### src/rtl/mul_exec_unit.sv
// mul_exec_unit: iterative shift-add MUL/MLA stage with early termination and N/Z flag update
module mul_exec_unit #(
    parameter int DATA_WIDTH     = 32,
    parameter int ADDR_WIDTH     = 4,
    parameter int BITS_PER_CYCLE = 2
) (
    input  logic                  clk,
    input  logic                  rst,
    input  logic                  in_valid,
    output logic                  in_ready,
    input  logic [DATA_WIDTH-1:0] rm,
    input  logic [DATA_WIDTH-1:0] rs,
    input  logic [DATA_WIDTH-1:0] rn,
    input  logic                  accumulate,
    input  logic                  set_flags,
    input  logic [ADDR_WIDTH-1:0] dest_addr,
    input  logic [DATA_WIDTH-1:0] cspr_in,
    output logic                  write_enable,
    output logic [ADDR_WIDTH-1:0] write_address,
    output logic [DATA_WIDTH-1:0] write_data,
    output logic                  cspr_write,
    output logic [DATA_WIDTH-1:0] cspr_update,
    output logic                  busy
);
    typedef enum logic [1:0] {IDLE, CALC, WB} state_t;
    state_t                state_q, state_d;
    logic [DATA_WIDTH-1:0] mcand_q, mcand_d;
    logic [DATA_WIDTH-1:0] mplier_q, mplier_d;
    logic [DATA_WIDTH-1:0] acc_q, acc_d;
    logic [ADDR_WIDTH-1:0] dest_q, dest_d;
    logic                  flags_q, flags_d;
    logic                  we_q, we_d;
    logic                  cw_q, cw_d;
    logic [ADDR_WIDTH-1:0] waddr_q, waddr_d;
    logic [DATA_WIDTH-1:0] wdata_q, wdata_d;
    logic [DATA_WIDTH-1:0] cspr_q, cspr_d;
    logic                  busy_q, busy_d;
    logic [DATA_WIDTH-1:0] step_acc;
    logic                  accept;
    assign in_ready      = (state_q == IDLE) && !rst;
    assign accept        = in_valid && in_ready;
    assign write_enable  = we_q;
    assign cspr_write    = cw_q;
    assign write_address = waddr_q;
    assign write_data    = wdata_q;
    assign cspr_update   = cspr_q;
    assign busy          = busy_q;
    // Retire BITS_PER_CYCLE multiplier bits: add each selected shifted multiplicand
    always_comb begin
        step_acc = acc_q;
        for (int i = 0; i < BITS_PER_CYCLE; i++)
            if (mplier_q[i]) step_acc = step_acc + (mcand_q << i);
    end
    // Next-state and registered-output logic; result is captured on the CALC->WB transition
    always_comb begin
        state_d  = state_q;
        mcand_d  = mcand_q;
        mplier_d = mplier_q;
        acc_d    = acc_q;
        dest_d   = dest_q;
        flags_d  = flags_q;
        we_d     = 1'b0;
        cw_d     = 1'b0;
        waddr_d  = waddr_q;
        wdata_d  = wdata_q;
        cspr_d   = cspr_q;
        case (state_q)
            IDLE: if (accept) begin
                state_d  = CALC;
                mcand_d  = rm;
                mplier_d = rs;
                acc_d    = accumulate ? rn : '0;
                dest_d   = dest_addr;
                flags_d  = set_flags;
            end
            CALC: begin
                mcand_d  = mcand_q << BITS_PER_CYCLE;
                mplier_d = mplier_q >> BITS_PER_CYCLE;
                acc_d    = step_acc;
                if (mplier_d == '0) begin
                    state_d = WB;
                    we_d    = 1'b1;
                    waddr_d = dest_q;
                    wdata_d = step_acc;
                    cw_d    = flags_q;
                    cspr_d  = flags_q ? {step_acc[DATA_WIDTH-1], step_acc == '0, cspr_in[DATA_WIDTH-3:0]} : cspr_q;
                end
            end
            default: state_d = IDLE;
        endcase
        busy_d = state_d != IDLE;
    end
    // State and output registers with synchronous reset taking priority over any accept
    always_ff @(posedge clk) begin
        if (rst) begin
            state_q  <= IDLE;
            mcand_q  <= '0;
            mplier_q <= '0;
            acc_q    <= '0;
            dest_q   <= '0;
            flags_q  <= 1'b0;
            we_q     <= 1'b0;
            cw_q     <= 1'b0;
            waddr_q  <= '0;
            wdata_q  <= '0;
            cspr_q   <= '0;
            busy_q   <= 1'b0;
        end else begin
            state_q  <= state_d;
            mcand_q  <= mcand_d;
            mplier_q <= mplier_d;
            acc_q    <= acc_d;
            dest_q   <= dest_d;
            flags_q  <= flags_d;
            we_q     <= we_d;
            cw_q     <= cw_d;
            waddr_q  <= waddr_d;
            wdata_q  <= wdata_d;
            cspr_q   <= cspr_d;
            busy_q   <= busy_d;
        end
    end
endmodule

### config.mk
export PLATFORM = ihp-sg13g2
export DESIGN_NAME = mul_exec_unit
export DESIGN_NICKNAME = d
export VERILOG_FILES = /design/src/rtl/mul_exec_unit.sv
export SDC_FILE = /design/constraint.sdc
export NUM_CORES = 1
export LEC_CHECK = 0
export ABC_CLOCK_PERIOD_IN_PS = 3800
export BUFFER_PORTS_ARGS = -buffer_cell sg13g2_buf_2
export CAP_MARGIN = 20
export CORE_MARGIN = 22
export CORE_UTILIZATION = 50
export DETAILED_ROUTE_END_ITERATION = 6
export HOLD_SLACK_MARGIN = 0.08
export PLACE_DENSITY = 0.73
export SYNTH_ARGS = -nofsm -noshare
export SYNTH_HDL_FRONTEND = slang
export SYNTH_SLANG_ARGS = --single-unit
### constraint.sdc
create_clock -name clk -period 3.8 [get_ports clk]
set_input_delay 0.19 -clock clk [delete_from_list [all_inputs] [get_ports clk]]
set_output_delay 0.19 -clock clk [all_outputs]
set_load 0.02 [all_outputs]
# Yosys cells after proc, flatten, opt, wreduce, memory -nomap -nowiden
# Cells that the tools add are included.
[totals]
regBits = 174
wordCells = 45
[op_classes]
add_sub_neg = 2
n_eq_ne = 2
n_mux = 13
n_bitwise = 2
n_reduce_logical = 14
[ops]
columns = ["operator", "count"]
rows = [
  ["32-bit 2-to-1 mux", 6],
  ["32-bit one-hot mux with 2 select lines", 3],
  ["32-bit adder", 2],
  ["32-bit logical NOT", 2],
  ["2-bit AND reduction", 3],
  ["2-bit 2-to-1 mux", 2],
  ["2-bit one-hot mux with 2 select lines", 1],
  ["2-bit nonzero test", 2],
  ["3-bit AND reduction", 1],
  ["3-bit OR reduction", 1],
  ["2-bit by 1-bit equality test with 1-bit output (second input constant)", 1],
  ["1-bit logical AND", 2],
  ["2-bit logical NOT", 1],
  ["2-bit inequality test (second input constant)", 1],
  ["1-bit NOT", 2],
  ["2-bit OR reduction", 1],
  ["1-bit logical NOT", 1],
  ["1-bit 2-to-1 mux", 1],
]

# Depth between registers and ports, before layout
# Gate-level depths: netlist of the first run.
[depth]
ltp_word = 6
ltp_mapped = 33

# Worst setup path before layout of the first run
# No wires, ideal clock.
[synth_path]
path_kind = "flip-flop to flip-flop"
startpoint = "register acc_q[0]"
endpoint = "register cspr_q[30] (netlist: cspr_update[30])"
arrival_time_ps = 3512
t_required_ps = 3683
slack_ps = 171
stages_incl_launch_ff = 31
cell_sequence = "dfrbpq_1 buf_8 a22oi_1 buf_2 o21ai_1 buf_4 a221oi_1 buf_2 a22oi_1 buf_4 a221oi_1 buf_2 o21ai_1 buf_4 a21o_1 buf_4 a21o_1 buf_4 a221oi_1 buf_2 nand3b_1 nand3_1 xnor2_1 and2_1 a221oi_1 nor3_2 nor4_2 mux2_1 xor2_1 nor4_1 a21o_1"
[synth_between]
elab_chain_cells = 5
[synth_rtl]
columns = ["item", "line_no", "rtl"]
rows = [
  ["start, declared", "29", "logic [DATA_WIDTH-1:0] acc_q, acc_d;"],
  ["start signal, assigned", "99", "acc_q <= '0;"],
  ["start signal, assigned", "112", "acc_q <= acc_d;"],
  ["32-bit adder", "52", "if (mplier_q[i]) step_acc = step_acc + (mcand_q << i);"],
  ["32-bit 2-to-1 mux (*)", "52", ""],
  ["32-bit adder", "52", ""],
  ["32-bit 2-to-1 mux (*)", "52", ""],
  ["32-bit logical NOT (*)", "86", "cspr_d = flags_q ? {step_acc[DATA_WIDTH-1], step_acc == '0, cspr_in[DATA_WIDTH-3:0]} : cspr_q;"],
  ["end signal, assigned", "119", "cspr_q <= cspr_d;"],
  ["end, declared", "36", "logic [DATA_WIDTH-1:0] cspr_q, cspr_d;"],
]
# Mark *: on every way between the ends. The rest lies on a longest branch, timed or not.
# A chain may end at the register's enable or synchronous reset.

# Worst setup path in the final report of the first run
[layout_path]
startpoint = "register mcand_q[1]"
endpoint = "register mcand_q[3]"
[layout_between]
elab_chain_cells = 1
[layout_rtl]
columns = ["item", "line_no", "rtl"]
rows = [
  ["start, declared", "27", "logic [DATA_WIDTH-1:0] mcand_q, mcand_d;"],
  ["start signal, assigned", "110", "mcand_q <= mcand_d;"],
  ["32-bit one-hot mux with 2 select lines", "67", "case (state_q)"],
]
# No other way between the ends.

==> flow_summary.json, run 1 <==
{
  "ys_ff_latch": 174,
  "failed_checks": "max-fanout violations, negative setup slack",
  "synth_top_area_share": 0.3170,
  "startpoint_type": "register",
  "period_needed_ns": 3.832,
  "gp_congestion": 0.5513,
  "wirelength_mm": 72.90,
  "drt_iter0_markers": 1233,
  "num-fill-cells": 2835,
  "dieWidth_um": 275.9,
  "rsz0062_at_grt": "true",
  "yosysWarnings": 1,
  "ant_nets": 0,
  "fin_ws_ns": -0.03165,
  "drv_slew": 0,
  "ys_types": 37,
  "grt_pass1_vias": 16250,
  "clock_latency_ns": 0.39,
  "numCtsBuffers": 49,
  "syn_area_mm2": 0.02689,
  "arrival_ns": 4.08,
  "taps": 0,
  "root_buffer": "buf_8",
  "grt_pass1_wl_mm": 108.9,
  "clk_pin_slew_worst_paths_ns": 0.03,
  "synth.avg_cell_area_um2": 12.58,
  "final_common_cell": "nand2_1",
  "antenna_found_initial": 0,
  "drc": 0,
  "hold_viol": 0,
  "start_util": 0.5041,
  "routed-wl-metal3_mm": 29.61,
  "p_leak_nw": 1383,
  "vias": 17320,
  "fanout_violations": 1,
  "fp.dieH_um": 275.9,
  "dp_cells": 2530,
  "cp_max_fo": 4,
  "max_slew_margin": 0.8455,
  "numPortBuffers": 206,
  "status": "finished with violations",
  "hold_path_class": "input pin to register",
  "coreArea_mm2": 0.05335,
  "crit_required_ns": 4.04,
  "critPathCaptureType": "register",
  "rows": 61,
  "htree_levels": 5,
  "worst_pin_slew_ns": 0.3873,
  "setup_viol": 2,
  "path_buf_inv": 47,
  "fmax_mhz": 261.0,
  "post-dp-hpwl_mm": 53.64,
  "drive_gt1_frac": 0.1241,
  "io_pins": 209,
  "area_growth_pct": 27.34,
  "crit_type": "register to register",
  "crit_path_frequent_cell": "buf_1",
  "synthTopCellsByArea": "dfrbpq_1 32%, nand2_1 11%, a21oi_1 9.6%, xnor2_1 5.1%, buf_1 5.1%",
  "synthFlopType": "dfrbpq_1",
  "crit_slowest_cell": "dfrbpq_2",
  "fin_nets": 2930,
  "cts_tree": "done",
  "die_area_mm2": 0.07613,
  "routed_via_density": 6.174,
  "grt-ovfl-total": 0,
  "avgRoutedWirePerCell_um": 25.99,
  "clock_sinks": 174,
  "route.metal4.wl_mm": 5.010,
  "finalCritPeriodShare": 1.008,
  "diodes": 0,
  "fin_cells": 2805,
  "rrSetupSlack_ns": -0.03,
  "final_cell_mix": "407 x nand2_1, 335 x buf_1, 282 x a21oi_1",
  "dr.pass1.iters": 5,
  "cap_violations": 0,
  "wirelength_metal2_mm": 38.18,
  "clk_path_buf_depth": 3,
  "grt_max_degree": 17,
  "grt.total_usage": 0.1189,
  "synth_area_leader_cell": "dfrbpq_1",
  "skew_ns": 0.01817,
  "synth_seq_area_share": 0.3170,
  "critical-path-top-delay-family": "buffers and inverters",
  "powerDensity_mw_per_mm2": 155.8,
  "syn-instance-count": 2137,
  "max-vdd-ir-drop_mv": 6.193,
  "cp_slowest_stage_delay_ns": 0.21,
  "hold_ws_ns": 0.09079
}
power by group:
part | total, mW | internal, mW | switching [mW]
combinational | 0.784 | 0.319 | 0.465
sequential | 2.62 | 2.57 | 0.0455
clock | 1.94 | 1.26 | 0.674
per-stage QoR:
step | setup TNS, ns | worst slack (ns) | utilization | total power, mW | instance area [µm²]
after floorplan | 0 | 0.1714 | - | 3.089 | 28150
final | -0.04292 | -0.03165 | 0.6419 | 5.336 | 34240
after CTS | 0 | 0.01102 | 0.6266 | 5.289 | 33430
after detailed placement | -0.05047 | -0.05047 | 0.5587 | 3.287 | 29810
after global placement | -0.0006841 | -0.0006841 | 0.5587 | 3.267 | 29810
after global routing | -1.290 | -0.2070 | 0.6419 | 5.521 | 34240
path summary, 6_finish.rpt:
check / from / to / cells past startpoint
worst max-delay path: mcand_q[1] / mcand_q[3] / 49
worst min-delay path: rm[26] / mcand_q[26] / 5
worst max register to register: mcand_q[1] / mcand_q[3] / 49
worst min register to register: cspr_update[18] / cspr_update[18] / 2
cells by family (layout without fill, tap and decap cells):
group / count (synthesis) / after routing / synth area share
AND/OR/NAND/NOR: 982 / 982 / 0.3107
AO/OA/AOI/OAI: 513 / 513 / 0.1922
buffers and inverters: 325 / 820 / 0.09636
flip-flops: 174 / 174 / 0.3170
XOR/XNOR: 114 / 114 / 0.06154
multiplexers: 28 / 28 / 0.02186
other: 1 / 174 / 0.0002699
registers in the layout, indices dropped and copies added, names as in the netlist:
signal,count
acc_q,32
cspr_update,32
mcand_q,32
mplier_q,32
write_data,32
dest_q,4
write_address,4
state_q,2
busy,1
cspr_write,1
flags_q,1
write_enable,1
final cells by class:
type	instances	area (µm²)	share of cell area
Multi-Input combinational cell	1637	15880	0.4638
Sequential cell	174	8549	0.2497
Timing Repair Buffer	697	6641	0.1939
Clock buffer	49	1504	0.04393
Tie cell	174	1263	0.03688
Inverter	60	326.6	0.009537
Clock inverter	14	76.20	0.002225
per-layer routing:
| metal | vias up | part of all wire | track usage |
|---|---|---|---|
| Metal1 | 8533 | - | - |
| Metal5 | - | 0.0014 | 0 |
| Metal4 | 17 | 0.069 | 0.004756 |
| Metal3 | 780 | 0.41 | 0.1753 |
| Metal2 | 7989 | 0.52 | 0.3104 |
cells in the mapped netlist (all sizes together), types with 12 or more instances:
library cell	count
a21o	40
a21oi	295
a221oi	42
a22oi	52
and2	40
and3	12
and4	18
buf	265
dfrbpq	174
inv	60
mux2	24
nand2	412
nand2b	20
nand3	78
nand3b	12
nand4	30
nor2	187
nor2b	24
nor3	57
nor4	36
o21ai	84
or2	29
or3	16
xnor2	95
xor2	19
worst register-to-register path: cells and delay by family (launching register included):
| kind | cells | stage delay, ns |
|---|---|---|
| flops | 1 | 0.21 |
| compound gates | 1 | 0.06 |
| simple gates | 1 | 0.07 |
| buf+inv | 47 | 3.38 |
repair_timing:
item | 4_1_cts | 5_1_grt
gates resized for setup | 1 | 55
hold buffers | 122 | 0
endpoints found under the hold margin | 120 | 0
setup buffers | 5 | 86
pin swaps | 3 | 50
setup endpoints to repair | 2 | 16
No activity file was read; power rests on OpenSTA's default activity.
==> run 2, diff against run 1 <==
--- a/config.mk
+++ b/config.mk
@@ -8,6 +8,7 @@
 export ABC_CLOCK_PERIOD_IN_PS = 3800
 export BUFFER_PORTS_ARGS = -buffer_cell sg13g2_buf_2
 export CAP_MARGIN = 20
+export CORE_ASPECT_RATIO = 1.5
 export CORE_MARGIN = 22
 export CORE_UTILIZATION = 50
 export DETAILED_ROUTE_END_ITERATION = 6
==> flow_summary.json, run 2 (synthesis results as in run 1) <==
{
  "status": "finished with violations",
  "failed_checks": "max-fanout violations, negative setup slack",
  "grt-ovfl-total": 0,
  "hold_ws_ns": 0.1178,
  "root_buffer": "buf_16",
  "fanout_violations": 1,
  "fp.dieH_um": 328.0,
  "antenna_found_initial": 0,
  "crit_required_ns": 3.97,
  "taps": 0,
  "fin_util": 0.6345,
  "coreArea_mm2": 0.05290,
  "clock_sinks": 174,
  "diodes": 0,
  "routed_via_density": 6.142,
  "htree_levels": 5,
  "gp_congestion": 0.5790,
  "post-dp-hpwl_mm": 53.49,
  "fin_ws_ns": -0.01386,
  "critPathCaptureType": "register",
  "finalCritPeriodShare": 1.004,
  "skew_ns": 0.006263,
  "grt_pass1_wl_mm": 104.0,
  "fin_cells": 2713,
  "cts_tree": "done",
  "drive_gt1_frac": 0.1238,
  "avgRoutedWirePerCell_um": 24.92,
  "start_util": 0.5083,
  "final_cell_mix": "405 x nand2_1, 319 x buf_1, 280 x a21oi_1",
  "crit_type": "register to register",
  "routed-wl-metal3_mm": 26.20,
  "ant_nets": 0,
  "area_growth_pct": 24.82,
  "hold_viol": 0,
  "max_slew_margin": 0.8268,
  "rows": 74,
  "rsz0062_at_grt": "true",
  "finalSetupTns_ns": -0.02276,
  "period_needed_ns": 3.814,
  "clock_latency_ns": 0.30,
  "arrival_ns": 3.98,
  "io_pins": 209,
  "wirelength_metal2_mm": 36.31,
  "fmax_mhz": 262.2,
  "dp_cells": 2557,
  "grt_max_degree": 17,
  "powerDensity_mw_per_mm2": 177.0,
  "final_common_cell": "nand2_1",
  "clk_pin_slew_worst_paths_ns": 0.02,
  "clk_path_buf_depth": 3,
  "worst_pin_slew_ns": 0.4343,
  "hold_path_class": "input pin to register",
  "rrSetupSlack_ns": -0.01,
  "cap_violations": 0,
  "grt_pass1_vias": 15500,
  "drc": 0,
  "drv_slew": 0,
  "die_area_mm2": 0.07655,
  "route.metal4.wl_mm": 5.084,
  "p_leak_nw": 1382,
  "cp_max_fo": 5,
  "grt.total_usage": 0.1149,
  "totalPowerFinal_mw": 5.940,
  "wirelength_mm": 67.62,
  "setup_viol": 4,
  "dr.pass1.iters": 5,
  "numPortBuffers": 206,
  "startpoint_type": "register",
  "max-vdd-ir-drop_mv": 5.957,
  "vias": 16660,
  "drt_iter0_markers": 1200,
  "fin_nets": 2838,
  "numCtsBuffers": 49,
  "dieWidth_um": 233.4
}
-- run 2: cell count changes in the layout (fill, tap and decap cells not counted), moves of 4 or more --
cell | previous run | this run
nor3_1 | 48 | 52
buf_1 | 335 | 319
dfrbpq_2 | 14 | 4
dlygate4sd3_1 | 122 | 47
dfrbpq_1 | 160 | 170
buf_16 | 16 | 49
nor3_2 | 9 | 5
buf_8 | 35 | 0
-- run 2: worst paths after layout --
kind / startpoint / depth (start not counted) / to
worst min-delay path: rn[25] / 3 / acc_q[25]
worst min register to register: cspr_update[14] / 2 / cspr_update[14]
worst max register to register: mcand_q[1] / 27 / write_data[31]
worst max-delay path: mcand_q[1] / 27 / write_data[31]
-- run 2: cell type report --
cell class / count / area [µm²]
tie: 174 / 1263
timing repair buffer: 605 / 5267
inverter: 60 / 326.6
clock inverter: 14 / 76.20
sequential: 174 / 8531
multi-input combinational: 1637 / 15880
clock buffer: 49 / 2223
fill: 2874 / 19330
-- run 2: where the power goes --
group,internal (mW),switching (mW)
clock,1.88,0.732
sequential,2.57,0.0465
combinational,0.270,0.438
total,4.72,1.22
-- run 2: per-layer routing --
layer / global-route usage / part of all wire / vias to the layer above
Metal4: 0.004987 / 0.075 / 6
Metal2: 0.3164 / 0.54 / 7555
Metal3: 0.1564 / 0.39 / 745
Metal1: - / - / 8357
Metal5: 0 / 0.00031 / -
-- run 2: what timing repair did --
| item | CTS | global route |
|---|---|---|
| setup endpoints to repair | 4 | 19 |
| hold endpoints to repair | 47 | 0 |
| pin swaps | 14 | 43 |
| gates resized for setup | 7 | 29 |
| setup buffers | 5 | 42 |
| hold buffers | 47 | 0 |
-- run 2: critical path: stages (launching register included) --
cell	delay (ns)
dfrbpq_2	0.20
a22oi_1	0.10
o21ai_1	0.13
a221oi_1	0.25
buf_4	0.17
a22oi_1	0.06
buf_2	0.11
a221oi_1	0.22
o21ai_1	0.17
a21o_1	0.18
a21o_1	0.14
a221oi_1	0.20
buf_2	0.15
buf_1	0.07
o21ai_1	0.07
nand3_1	0.07
xnor2_1	0.10
buf_1	0.08
or4_1	0.23
a21oi_2	0.11
nor3_2	0.07
nor4_2	0.12
buf_2	0.12
buf_2	0.08
a21o_1	0.07
and4_2	0.21
nand3_1	0.11
a21oi_2	0.08
-- run 2: metrics by stage --
stage / cell area, µm² / worst slack (ns)
detailed placement: 30010 / -0.009677
floorplan: 28150 / 0.1714
global placement: 30010 / 0.05152
finish: 33570 / -0.01386
global route: 33570 / -0.2492
CTS: 33150 / 0.006203
